==> src/rtl/led_sequencer.sv <==
// Palette-driven LED colour sequencer: steps or fades through a writable palette,
// posts each new colour word to the LED register and drives active-high PWM outputs.
module led_sequencer #(
    parameter int          NUM_ENTRIES = 8,
    parameter int          IDX_W       = 3,
    parameter int          CNT_W       = 22,
    parameter int          PWM_W       = 8,
    parameter logic [31:0] LED_ADDR    = 32'hFFFF_FFFC
) (
    input  logic             clk,
    input  logic             reset,
    input  logic             enable,
    input  logic             mode,
    input  logic [CNT_W-1:0] dwell,
    input  logic [IDX_W:0]   num_steps,
    input  logic             pal_we,
    input  logic [IDX_W-1:0] pal_idx,
    input  logic [31:0]      pal_data,
    output logic [31:0]      color,
    output logic [IDX_W-1:0] step_idx,
    output logic             wrap,
    output logic             dmem_wren,
    output logic [31:0]      dmem_address,
    output logic [31:0]      dmem_data_in,
    output logic             pwm_led,
    output logic             pwm_r,
    output logic             pwm_g,
    output logic             pwm_b
);

    // state | meaning
    // IDLE  | stopped; colour and index held, no writes
    // LOAD  | latch pal[step_idx] into colour and post it to the LED register
    // DWELL | count the dwell down, then advance the index
    // FADE  | move each byte one step per PWM period toward pal[step_idx]
    localparam logic [1:0] ST_IDLE  = 2'd0;
    localparam logic [1:0] ST_LOAD  = 2'd1;
    localparam logic [1:0] ST_DWELL = 2'd2;
    localparam logic [1:0] ST_FADE  = 2'd3;

    localparam logic [IDX_W:0] ENTRIES_LIM = (IDX_W + 1)'(NUM_ENTRIES);
    localparam logic [IDX_W:0] ONE_STEP    = (IDX_W + 1)'(1);

    logic [1:0]       state;
    logic [CNT_W-1:0] count;
    logic [PWM_W-1:0] pc;
    logic [31:0]      pal [NUM_ENTRIES];

    logic [31:0]      cur_entry;
    logic [31:0]      fade_word;
    logic [IDX_W:0]   n_eff;
    logic [IDX_W:0]   idx_inc;
    logic [IDX_W-1:0] next_idx;
    logic             fade_tick;

    function automatic logic [31:0] default_entry(input int i);
        case (i)
            0:       return 32'hFFFF_0000;
            1:       return 32'hFFFF_FF00;
            2:       return 32'hFF00_FF00;
            3:       return 32'h0000_FFFF;
            4:       return 32'h0000_00FF;
            5:       return 32'h00FF_00FF;
            default: return 32'h0000_0000;
        endcase
    endfunction

    function automatic logic [7:0] toward(input logic [7:0] cur, input logic [7:0] tgt);
        if (cur < tgt) begin
            return cur + 8'd1;
        end else if (cur > tgt) begin
            return cur - 8'd1;
        end
        return cur;
    endfunction

    always_comb begin
        if (num_steps == '0) begin
            n_eff = ONE_STEP;
        end else if (num_steps > ENTRIES_LIM) begin
            n_eff = ENTRIES_LIM;
        end else begin
            n_eff = num_steps;
        end
    end

    // Compare against n_eff rather than testing equality so a shrunk num_steps
    // with the index already beyond it still returns to entry 0.
    assign idx_inc  = {1'b0, step_idx} + ONE_STEP;
    assign next_idx = (idx_inc >= n_eff) ? '0 : idx_inc[IDX_W-1:0];

    // Explicit decode keeps non-power-of-two depths free of out-of-range reads.
    always_comb begin
        cur_entry = '0;
        for (int i = 0; i < NUM_ENTRIES; i++) begin
            if (step_idx == IDX_W'(i)) begin
                cur_entry = pal[i];
            end
        end
    end

    assign fade_word = {toward(color[31:24], cur_entry[31:24]),
                        toward(color[23:16], cur_entry[23:16]),
                        toward(color[15:8],  cur_entry[15:8]),
                        toward(color[7:0],   cur_entry[7:0])};

    assign fade_tick = (pc == '1);

    always_ff @(posedge clk or negedge reset) begin
        if (!reset) begin
            for (int i = 0; i < NUM_ENTRIES; i++) begin
                pal[i] <= default_entry(i);
            end
        end else if (pal_we) begin
            for (int i = 0; i < NUM_ENTRIES; i++) begin
                if (pal_idx == IDX_W'(i)) begin
                    pal[i] <= pal_data;
                end
            end
        end
    end

    always_ff @(posedge clk or negedge reset) begin
        if (!reset) begin
            pc <= '0;
        end else begin
            pc <= pc + PWM_W'(1);
        end
    end

    always_ff @(posedge clk or negedge reset) begin
        if (!reset) begin
            state        <= ST_IDLE;
            step_idx     <= '0;
            color        <= '0;
            dmem_data_in <= '0;
            count        <= '0;
            dmem_wren    <= 1'b0;
            wrap         <= 1'b0;
        end else begin
            dmem_wren <= 1'b0;
            wrap      <= 1'b0;
            if (!enable) begin
                state <= ST_IDLE;
            end else begin
                case (state)
                    ST_IDLE: begin
                        state <= ST_LOAD;
                    end
                    ST_LOAD: begin
                        color        <= cur_entry;
                        dmem_data_in <= cur_entry;
                        dmem_wren    <= 1'b1;
                        count        <= dwell;
                        state        <= ST_DWELL;
                    end
                    ST_DWELL: begin
                        if (count != '0) begin
                            count <= count - CNT_W'(1);
                        end else begin
                            step_idx <= next_idx;
                            wrap     <= (next_idx == '0) &&
                                        ((step_idx != '0) || (n_eff == ONE_STEP));
                            state    <= mode ? ST_FADE : ST_LOAD;
                        end
                    end
                    ST_FADE: begin
                        if (color == cur_entry) begin
                            count <= dwell;
                            state <= ST_DWELL;
                        end else if (fade_tick) begin
                            color        <= fade_word;
                            dmem_data_in <= fade_word;
                            dmem_wren    <= 1'b1;
                        end
                    end
                    default: begin
                        state <= ST_IDLE;
                    end
                endcase
            end
        end
    end

    assign dmem_address = LED_ADDR;

    assign pwm_led = pc < color[31 -: PWM_W];
    assign pwm_r   = pc < color[23 -: PWM_W];
    assign pwm_g   = pc < color[15 -: PWM_W];
    assign pwm_b   = pc < color[7  -: PWM_W];

endmodule

==> config.mk <==
export PLATFORM = asap7
export DESIGN_NAME = led_sequencer
export DESIGN_NICKNAME = d
export VERILOG_FILES = /design/src/rtl/led_sequencer.sv
export SDC_FILE = /design/constraint.sdc
export NUM_CORES = 1
export LEC_CHECK = 0
export ABC_CLOCK_PERIOD_IN_PS = 400
export BUFFER_PORTS_ARGS = -buffer_cell BUFx2_ASAP7_75t_R
export CAP_MARGIN = 20
export CORE_ASPECT_RATIO = 0.7
export CORE_MARGIN = 1
export CORE_UTILIZATION = 25
export CORNER = BC
export CTS_CLUSTER_DIAMETER = 10
export DETAILED_ROUTE_END_ITERATION = 10
export PLACE_DENSITY = 0.49
export SLEW_MARGIN = 20
export SYNTH_ARGS = -nofsm -noshare
export SYNTH_HDL_FRONTEND = slang
export SYNTH_SLANG_ARGS = --single-unit
==> constraint.sdc <==
# times in ps, capacitances in fF
create_clock -name clk -period 400 [get_ports clk]
set_input_delay 80 -clock clk [delete_from_list [all_inputs] [get_ports clk]]
set_output_delay 80 -clock clk [all_outputs]
set_load 10 [all_outputs]
==> results of run 1 <==
## worst max path at each step
stage | endpoint | slack (ps) | cells past startpoint
global placement | count[7] | 3 | 13
CTS | dmem_data_in[20] | 0.5 | 17
floorplan | dmem_data_in[6] | 5 | 17
global route | count[0] | -9 | 14
finish | count[0] | -0.5 | 14
detailed placement | count[7] | 2 | 13
## sequential cells by signal (all words and copies together) (netlist names)
| register | flops |
|---|---|
| wrap | 1 |
| pal | 256 |
| pc | 8 |
| count | 22 |
| state | 2 |
| step_idx | 3 |
| dmem_wren | 1 |
| dmem_data_in | 32 |
## final cells by class
class | count | area, um^2 | share of cell area, %
repair buffers | 278 | 25.9 | 7.96
well taps | 261 | 7.61 | 2.34
tie cells | 357 | 15.6 | 4.79
inverters | 117 | 5.28 | 1.62
clock buffers | 26 | 7.14 | 2.19
clock inverters | 9 | 2.04 | 0.626
flip-flops and latches | 325 | 123 | 37.8
multi-input cells | 1370 | 139 | 42.7
## report_power, final
group / total [mW] / switching [mW] / internal (mW)
Combinational: 2.27 / 1.29 / 0.987
Sequential: 1.75 / 0.307 / 1.45
Clock: 1.01 / 0.489 / 0.522
Total: 5.04 / 2.08 / 2.96
## worst max-delay path, cell delays in order (launching register included)
cell and delay (ps):
DFFASRHQNx1 52, INVx2 20, BUFx3 26, OA211x2 41, OA21x2 23, OR2x2 22
AND2x2 16, OR3x1 20, OR4x1 33, OR4x1 36, AOI21x1 13, BUFx6f 17
BUFx6f 15, AO21x1 13, OA21x2 15
## kinds of logic (layout without fill, tap and decap cells)
group	count (synthesis)	in the layout	synth area share, %
other cells	2	357	0.0308
xor+xnor	30	30	1.73
compound gates	643	643	24.1
flops	325	325	43.4
buf+inv	338	430	7.87
fa+ha+maj	37	37	1.81
simple gates	660	660	21.0
## cells in the final DEF, fill, tap and decap left out, types with 6 or more instances in the layout
cell type    netlist  routed
AND2x2            60      55
AND3x1            45      38
AND3x2             0       7
AND4x1            19      16
AND5x1             8       8
AO21x1           351     350
AO221x1           13      12
AO22x1            21      19
AO22x2            11      13
AO32x1             9       9
AO33x2            12      12
AOI211x1           7       7
AOI21x1           31      31
AOI22x1            9       9
BUFx12f            0       6
BUFx16f            0      19
BUFx2            193     136
BUFx3             15      98
BUFx6f             9      35
DFFASRHQNx1      325     325
INVx1            114     107
INVx2              3       9
MAJx2             33      33
NAND2x1           99      98
NOR2x1           283     281
NOR3x1             8       8
OA211x2           40      40
OA21x2            33      33
OA22x2            10      10
OAI21x1           52      52
OAI22x1           29      29
OR2x2             43      41
OR3x1             68      64
OR4x1             18      17
TIEHIx1            1     355
XNOR2x1            7       7
XNOR2x2           18      18
## timing repair
action                                  in CTS  in global routing
hold buffers                                 0                  1
setup buffers                                8                 21
pin swaps                                    0                 47
endpoints found under the hold margin        0                  5
endpoints found under the setup margin       6                 35
gates cloned                                 0                  4
gates resized for setup                     16                 49
## metal layers
metal,up-vias,part of all wire [%],global-route usage (%)
M5,2,3.8,1.69
M3,1457,41,12.3
M4,149,11,2.24
M6,0,0,0
M1,7424,-,-
M7,-,0,0
M2,12300,45,20.3
## through the flow
stage | TNS (ps) | setup WS [ps]
final | -0.460 | -0.460
after CTS | 0 | 0.495
after global placement | 0 | 2.60
after detailed placement | 0 | 2.15
after global routing | -58.8 | -8.79
after floorplan | 0 | 4.59
==> impl_metrics.tcl, run 1 <==
set metrics [dict create \
    yosysMostFrequentCell "AO21x1" \
    routed-wl-m4_um 878 \
    firstDrtPassIters 4 \
    post_dp_cell_area_um2 311 \
    start_kind "flip-flop" \
    overflow 0 \
    std_cell_rows 104 \
    critical_path_required_ps 453 \
    syn_inst 2035 \
    utilization_pct 28.8 \
    wl_m2_mm 3.68 \
    post-route-min-period_ps 400 \
    portBuffers 138 \
    max_freq_mhz 2500 \
    dp_hpwl_mm 5.89 \
    power_mw 5.04 \
    design.die.area_um2 1280 \
    clock_skew_ps 8.48 \
    clockBufferDepth 3 \
    finalWorstSetupSlack_ps -0.460 \
    worstSetupPathType "flip-flop to flip-flop" \
    slew_headroom_pct 44.9 \
    hp-class "input port to asynchronous set/reset pin" \
    worstSetupStartpoint "step_idx[2]" \
    crit_arrival_ps 454 \
    tightestPinTransition_ps 176 \
    period_share_pct 100 \
    setup_viol 1 \
    fin_area_um2 326 \
    h-tree-depth 1 \
    final_layout_size_suffix_gt1_share_pct 25.2 \
    status "complete, but fails checks" \
    violations "setup timing" \
    cts_tree "built" \
    max_cap_violations 0 \
    ys_seq_area_share_pct 43.4 \
    cts_buffers 20 \
    yosysWarnings 1 \
    rrSetupSlack_ps -0.5 \
    pin_count 171 \
    cts-root-buf "BUFx8" \
    route.m3.wl_mm 3.31 \
    wl_per_cell_um 2.98 \
    num-nets-final 2539 \
    p_leak_nw 169 \
    via_count 21400 \
    post-route-drc-count 0 \
    reg2regPathDepth 14 \
    diodes 0 \
    dp_cells 2673 \
    dr.first_iter.drc_count 577 \
    end_kind "flip-flop" \
    drt_wl_total_mm 8.18 \
    synth_flop_cell "DFFASRHQNx1" \
    grt_pass1_vias 18300 \
    core_um2 1130 \
    ys_async_sr_fraction_pct 100 \
    irDropWorstVdd_mv 4.63 \
    clk_pin_slew_worst_paths_ps 15 \
    synth.cell_area_um2 284 \
    gp_congestion 0.575 \
    ant_nets 0 \
    worst_hold_slack_ps 17.1 \
    grt_max_degree 70 \
    clk_latency_ps 73 \
    area_growth_pct 14.9 \
    grt_usage_pct 7.40 \
    viasPerCell 7.79 \
    hold_viol 0 \
    drv_slew 0 \
    die_y_um 30.2 \
    worstReg2RegEnd "count[0]" \
    synth_area_leaders "DFFASRHQNx1 (43%), AO21x1 (11%), NOR2x1 (8.7%)" \
    pwr_density_cell_nw_per_um2 15500 \
    synth_top_area_share_pct 43.4 \
    synth_area_per_cell_um2 0.139 \
    die_width_um 42.3 \
    yosysTopAreaCell "DFFASRHQNx1" \
    worst-path-max-fanout 15 \
    grt_pass1_wl_mm 11.7 \
    netlist_top_cells_count "AO21x1 (351), DFFASRHQNx1 (325), NOR2x1 (283)" \
    rsz0062_at_grt "yes" \
    synth-seq-cells 325 \
    synth_cell_types 49 \
    start_util_pct 25.1 \
    nFillCells 5109 \
    reg2reg_from "step_idx[2]" \
    stdcell_count 2743 \
    clock_sinks 325 \
]
Power figures use the tool's default switching activity.
==> inputs of run 2 (changes only) <==
CORE_MARGIN = not set   (was 1)
CORE_UTILIZATION = 35   (was 25)
PLACE_DENSITY = 0.61   (was 0.49)
SKIP_LAST_GASP = 1   (was not set)
==> run 2 against run 1 <==
Effect of this change:
- the flow now finishes without violations
- utilization grew 11 points
- sequential power is essentially flat
- first-iteration DRC count increased by 8.5%
- wire length down 8.3%
- setup slack better by 3.6 ps
- global-route usage is 1.9 points higher
- register-to-register slack better by 4 ps
- power fell by 3.2%
- clock skew increased by 0.64 ps
- combinational power hardly changed
- fmax rose by 0.90%
- via count is 0.29% higher
- critical path type unchanged
- largest power group unchanged
==> impl_metrics.tcl, run 2 (synthesized netlist as in run 1, its figures left out) <==
set metrics [dict create \
    drv_slew 0 \
    worst_hold_slack_ps 13.3 \
    pin_count 171 \
    clk_pin_slew_worst_paths_ps 17 \
    cts_buffers 17 \
    largest_reg_flops 256 \
    dp_hpwl_mm 5.40 \
    via_count 21400 \
    period_share_pct 99.2 \
    num-nets-final 2532 \
    irDropWorstVdd_mv 5.83 \
    critPathTopFamily "simple AND/OR/NAND/NOR gates" \
    firstDrtPassIters 4 \
    final_common_cell "TIEHIx1" \
    area_growth_pct 12.9 \
    portBuffers 138 \
    viasPerCell 7.97 \
    start_kind "flip-flop" \
    wl_m2_mm 2.95 \
    clock_skew_ps 9.12 \
    p_leak_nw 164 \
    worst-path-max-fanout 25 \
    cpPeakStageDelay_ps 54 \
    drt_wl_total_mm 7.50 \
    grt_usage_pct 9.30 \
    finalWorstSetupSlack_ps 3.11 \
    crit_chain "BUFx6f, NAND2x2, OA22x2, OA222x2, OAI21x1, XNOR2x1, OR4x1, OR4x1, OR4x1, AOI21x1, BUFx6f, BUFx6f, OAI21x1, AO22x2" \
    rsz0062_at_grt "yes" \
    critical_path_required_ps 461 \
    max_cap_violations 0 \
    std_cell_rows 87 \
    power_mw 4.88 \
    preCtsSetupSlack_ps 7.50 \
    setup_viol 0 \
    clock_sinks 325 \
    grt_pass1_wl_mm 11.0 \
    gp_congestion 0.572 \
    status "complete, no violations" \
    worst-path-buf-inv 3 \
    routed-wl-m4_um 884 \
    end_kind "flip-flop" \
    worstSetupPathType "flip-flop to flip-flop" \
    wl_per_cell_um 2.79 \
    dr.first_iter.drc_count 626 \
    grt_pass1_vias 18500 \
    cts_tree "built" \
    overflow 0 \
    cp_slowest_cell "DFFASRHQNx1" \
    cts.hold.buffers_added 0 \
    ant_nets 0 \
    pwr_density_cell_nw_per_um2 15200 \
    largestRegisters "pal (256), dmem_data_in (32), count (22)" \
    tightestPinTransition_ps 179 \
    hold_viol 0 \
    clockBufferDepth 3 \
    utilization_pct 40.1 \
    core_um2 798 \
    design.die.area_um2 930 \
    crit_arrival_ps 458 \
    final_layout_size_suffix_gt1_share_pct 24.6 \
    cts-root-buf "BUFx8" \
    clk_latency_ps 71 \
    h-tree-depth 1 \
    post-route-min-period_ps 397 \
    die_y_um 25.8 \
    hp-class "input port to asynchronous set/reset pin" \
    regMostFlops "pal" \
    slew_headroom_pct 43.9 \
    post-route-drc-count 0 \
    diodes 0 \
    grt_max_degree 60 \
    route.m3.wl_mm 3.42 \
    setup_tns_ps 0 \
    max_freq_mhz 2520 \
    die_width_um 36.0 \
    start_util_pct 35.6 \
    final_cell_mix "TIEHIx1 (355), AO21x1 (351), DFFASRHQNx1 (325), NOR2x1 (283), BUFx2 (137)" \
    nFillCells 3858 \
]
-- run 2: cell types whose count changed in the layout (fill, tap and decap cells not counted), sizes merged --
cell	change
BUF	-7
INV	+1
CKINVDC	-4
-- run 2: layer usage --
layer,track usage [%],up-vias,share of wire [%]
M1,-,7406,-
M2,24.0,12300,39
M3,17.8,1549,46
M4,2.05,209,12
M5,1.72,2,3.3
M6,0,0,0
M7,0,-,0
-- run 2: timing repair --
action | in CTS | in global routing
gates resized for setup | 5 | 30
setup endpoints to repair | 4 | 34
pin swaps | 0 | 10
setup buffers | 7 | 30
gates cloned | 0 | 4
-- run 2: final timing paths --
| kind | from | endpoint | slack, ps | cells after the start |
|---|---|---|---|---|
| hold reg to reg | count[7] | count[7] | 50 | 2 |
| min in group clk | dwell[21] | count[21] | 28 | 3 |
| hold / removal | reset | count[10] | 13 | 1 |
| max in group asynchronous | reset | pal[64] | 245 | 2 |
| setup / recovery | step_idx[2] | count[16] | 3 | 14 |
| setup reg to reg | step_idx[2] | count[16] | 3 | 14 |
-- run 2: report_power, final --
group	internal (mW)	switching [mW]	total, mW
registers	1.44	0.314	1.76
logic	0.976	1.27	2.24
clock network	0.433	0.445	0.878
total	2.85	2.02	4.88
-- run 2: cell type report --
class,instances,area [um^2],area share [%]
tap,218,6.36,1.99
timing repair buffer,274,24.0,7.49
sequential,325,123,38.5
clock buffer,23,6.04,1.89
multi-input combinational,1370,139,43.4
tie,357,15.6,4.88
clock inverter,6,0.758,0.237
inverter,117,5.25,1.64
-- run 2: stage by stage --
| stage | cells | area (um^2) |
|---|---|---|
| 6_report | 2690 | 320 |
| 3_5_place_dp | 2620 | 308 |
| 3_3_place_gp | 2620 | 308 |
| 2_1_floorplan | 2390 | 299 |
| 4_1_cts | 2656 | 316 |
| 5_1_grt | 2690 | 320 |
==> inputs of run 3 (changes only) <==
PLACE_DENSITY = 0.58   (was 0.61)
==> run 3 against run 2 <==
Effect of this change:
- the run now ends with setup timing unresolved
- power up 1.1%
- global-route usage up 0.18 points
- utilization up 0.35 points
- non-clock buffer count up 12
- critical endpoint is now dmem_data_in[30]
- largest cell class unchanged
==> impl_metrics.tcl, run 3 (synthesized netlist as in run 1, its figures left out) <==
set metrics [dict create \
    clock_skew_ps 10.2 \
    post_dp_cell_area_um2 310 \
    viasPerCell 7.96 \
    hold_viol 0 \
    max_freq_mhz 2500 \
    wl_per_cell_um 2.82 \
    fin_area_um2 323 \
    portBuffers 138 \
    post-route-min-period_ps 400 \
    firstDrtPassIters 4 \
    rsz0062_at_grt "yes" \
    hp-class "input port to asynchronous set/reset pin" \
    dp_hpwl_mm 5.48 \
    end_kind "flip-flop" \
    std_cell_rows 87 \
    die_width_um 36.0 \
    critical_path_required_ps 454 \
    ant_nets 0 \
    crit_top_cell "AOI22x1" \
    post-route-drc-count 0 \
    grt_max_degree 55 \
    cts.hold.buffers_added 0 \
    cts_tree "built" \
    cpPeakStageDelay_ps 47 \
    dr.first_iter.drc_count 450 \
    final_cell_mix "TIEHIx1 (355), AO21x1 (350), DFFASRHQNx1 (325), NOR2x1 (280), BUFx2 (134)" \
    finalWorstSetupSlack_ps -0.443 \
    tightestPinTransition_ps 256 \
    clock_sinks 325 \
    period_share_pct 100 \
    pwr_density_cell_nw_per_um2 15300 \
    via_count 21500 \
    worst-path-max-fanout 20 \
    status "complete, but fails checks" \
    power_mw 4.93 \
    core_um2 798 \
    gp_congestion 0.585 \
    irDropWorstVdd_mv 6.36 \
    cts-root-buf "BUFx8" \
    clockBufferDepth 3 \
    max_cap_violations 0 \
    diodes 0 \
    start_kind "flip-flop" \
    largest_reg_flops 256 \
    design.die.area_um2 930 \
    drt_wl_total_mm 7.62 \
    largestRegisters "pal (256), dmem_data_in (32), count (22)" \
    worstSetupStartpoint "step_idx[0]" \
    worst_hold_slack_ps 14.1 \
    clk_latency_ps 74 \
    h-tree-depth 1 \
    crit_chain "BUFx3, BUFx12f, BUFx4f, NAND2x1, OA211x2, OR2x2, OA31x2, OR5x1, OR4x1, OAI21x1, INVx1, FAx1, AND3x1, AOI22x1, AO21x1, AOI22x1" \
    critPathTopFamily "simple AND/OR/NAND/NOR gates" \
    slew_headroom_pct 20.0 \
    clk_pin_slew_worst_paths_ps 17 \
    final_layout_size_suffix_gt1_share_pct 25.2 \
    start_util_pct 35.6 \
    setup_viol 2 \
    crit_arrival_ps 455 \
    reg2reg_from "step_idx[0]" \
    pin_count 171 \
    overflow 0 \
    area_growth_pct 13.8 \
    grt_usage_pct 9.47 \
    grt_pass1_vias 18500 \
    preCtsSetupSlack_ps 8.60 \
    grt_pass1_wl_mm 11.2 \
    num-nets-final 2545 \
    setup_tns_ps -0.492 \
    worstSetupPathType "flip-flop to flip-flop" \
    drv_slew 0 \
    regMostFlops "pal" \
    die_y_um 25.8 \
    p_leak_nw 168 \
    cp_slowest_cell "DFFASRHQNx1" \
    worst-path-buf-inv 4 \
    violations "setup timing" \
    final_common_cell "TIEHIx1" \
    cts_buffers 18 \
    nFillCells 3877 \
]
## run 3: changes by cell type in the layout (fill, tap and decap cells not counted), sizes merged
cell / before / now
BUF: 297 / 309
CKINVDC: 1 / 3
## run 3: cell type report
| type | count | area, um^2 | area share, % |
|---|---|---|---|
| Sequential cell | 325 | 123 | 38.1 |
| Clock buffer | 23 | 6.31 | 1.95 |
| Inverter | 117 | 5.26 | 1.63 |
| Multi-Input combinational cell | 1370 | 139 | 43.0 |
| Tap cell | 218 | 6.36 | 1.97 |
| Clock inverter | 8 | 1.39 | 0.429 |
| Timing Repair Buffer | 286 | 26.1 | 8.07 |
| Tie cell | 357 | 15.6 | 4.83 |
## run 3: worst paths after layout
kind | endpoint | slack [ps] | cells after the start
max | dmem_data_in[30] | -0.4 | 16
min | pal[122] | 14 | 1
max reg2reg | dmem_data_in[30] | -0.4 | 16
min reg2reg | dmem_data_in[14] | 48 | 1
max in group asynchronous | pal[210] | 219 | 2
min in group clk | pal[150] | 27 | 2
## run 3: metal layers
metal	vias to the layer above	global-route usage [%]	wire length, um
M6	0	0	0
M5	2	1.89	250
M4	197	2.02	759
M7	-	0	0
M2	12300	24.3	3070
M3	1543	18.2	3540
M1	7433	-	-
## run 3: what timing repair did
action	in CTS	in global routing
setup buffers	6	35
pin swaps	0	18
cloned	0	2
setup endpoints to repair	4	35
resized for setup	6	49
## run 3: power by group
part           total [mW]  switching [mW]  internal, mW
Combinational        2.26            1.28         0.981
Clock               0.918           0.461         0.457
Sequential           1.76           0.312          1.44
## run 3: worst reg2reg max path, delay by kind of cell, from the launching register on
family / cells / stage delay (ps)
buffers and inverters: 4 / 83
AO/OA/AOI/OAI: 6 / 102
adder cells (fa/ha/maj): 1 / 26
flip-flops: 1 / 47
AND/OR/NAND/NOR: 5 / 125
## run 3: metrics by stage
stage                     instances  utilization, %
after floorplan                2390               -
after global placement         2630            38.8
after detailed placement       2630            38.8
after CTS                      2667            39.8
after global routing           2704            40.5
final                          2704            40.5
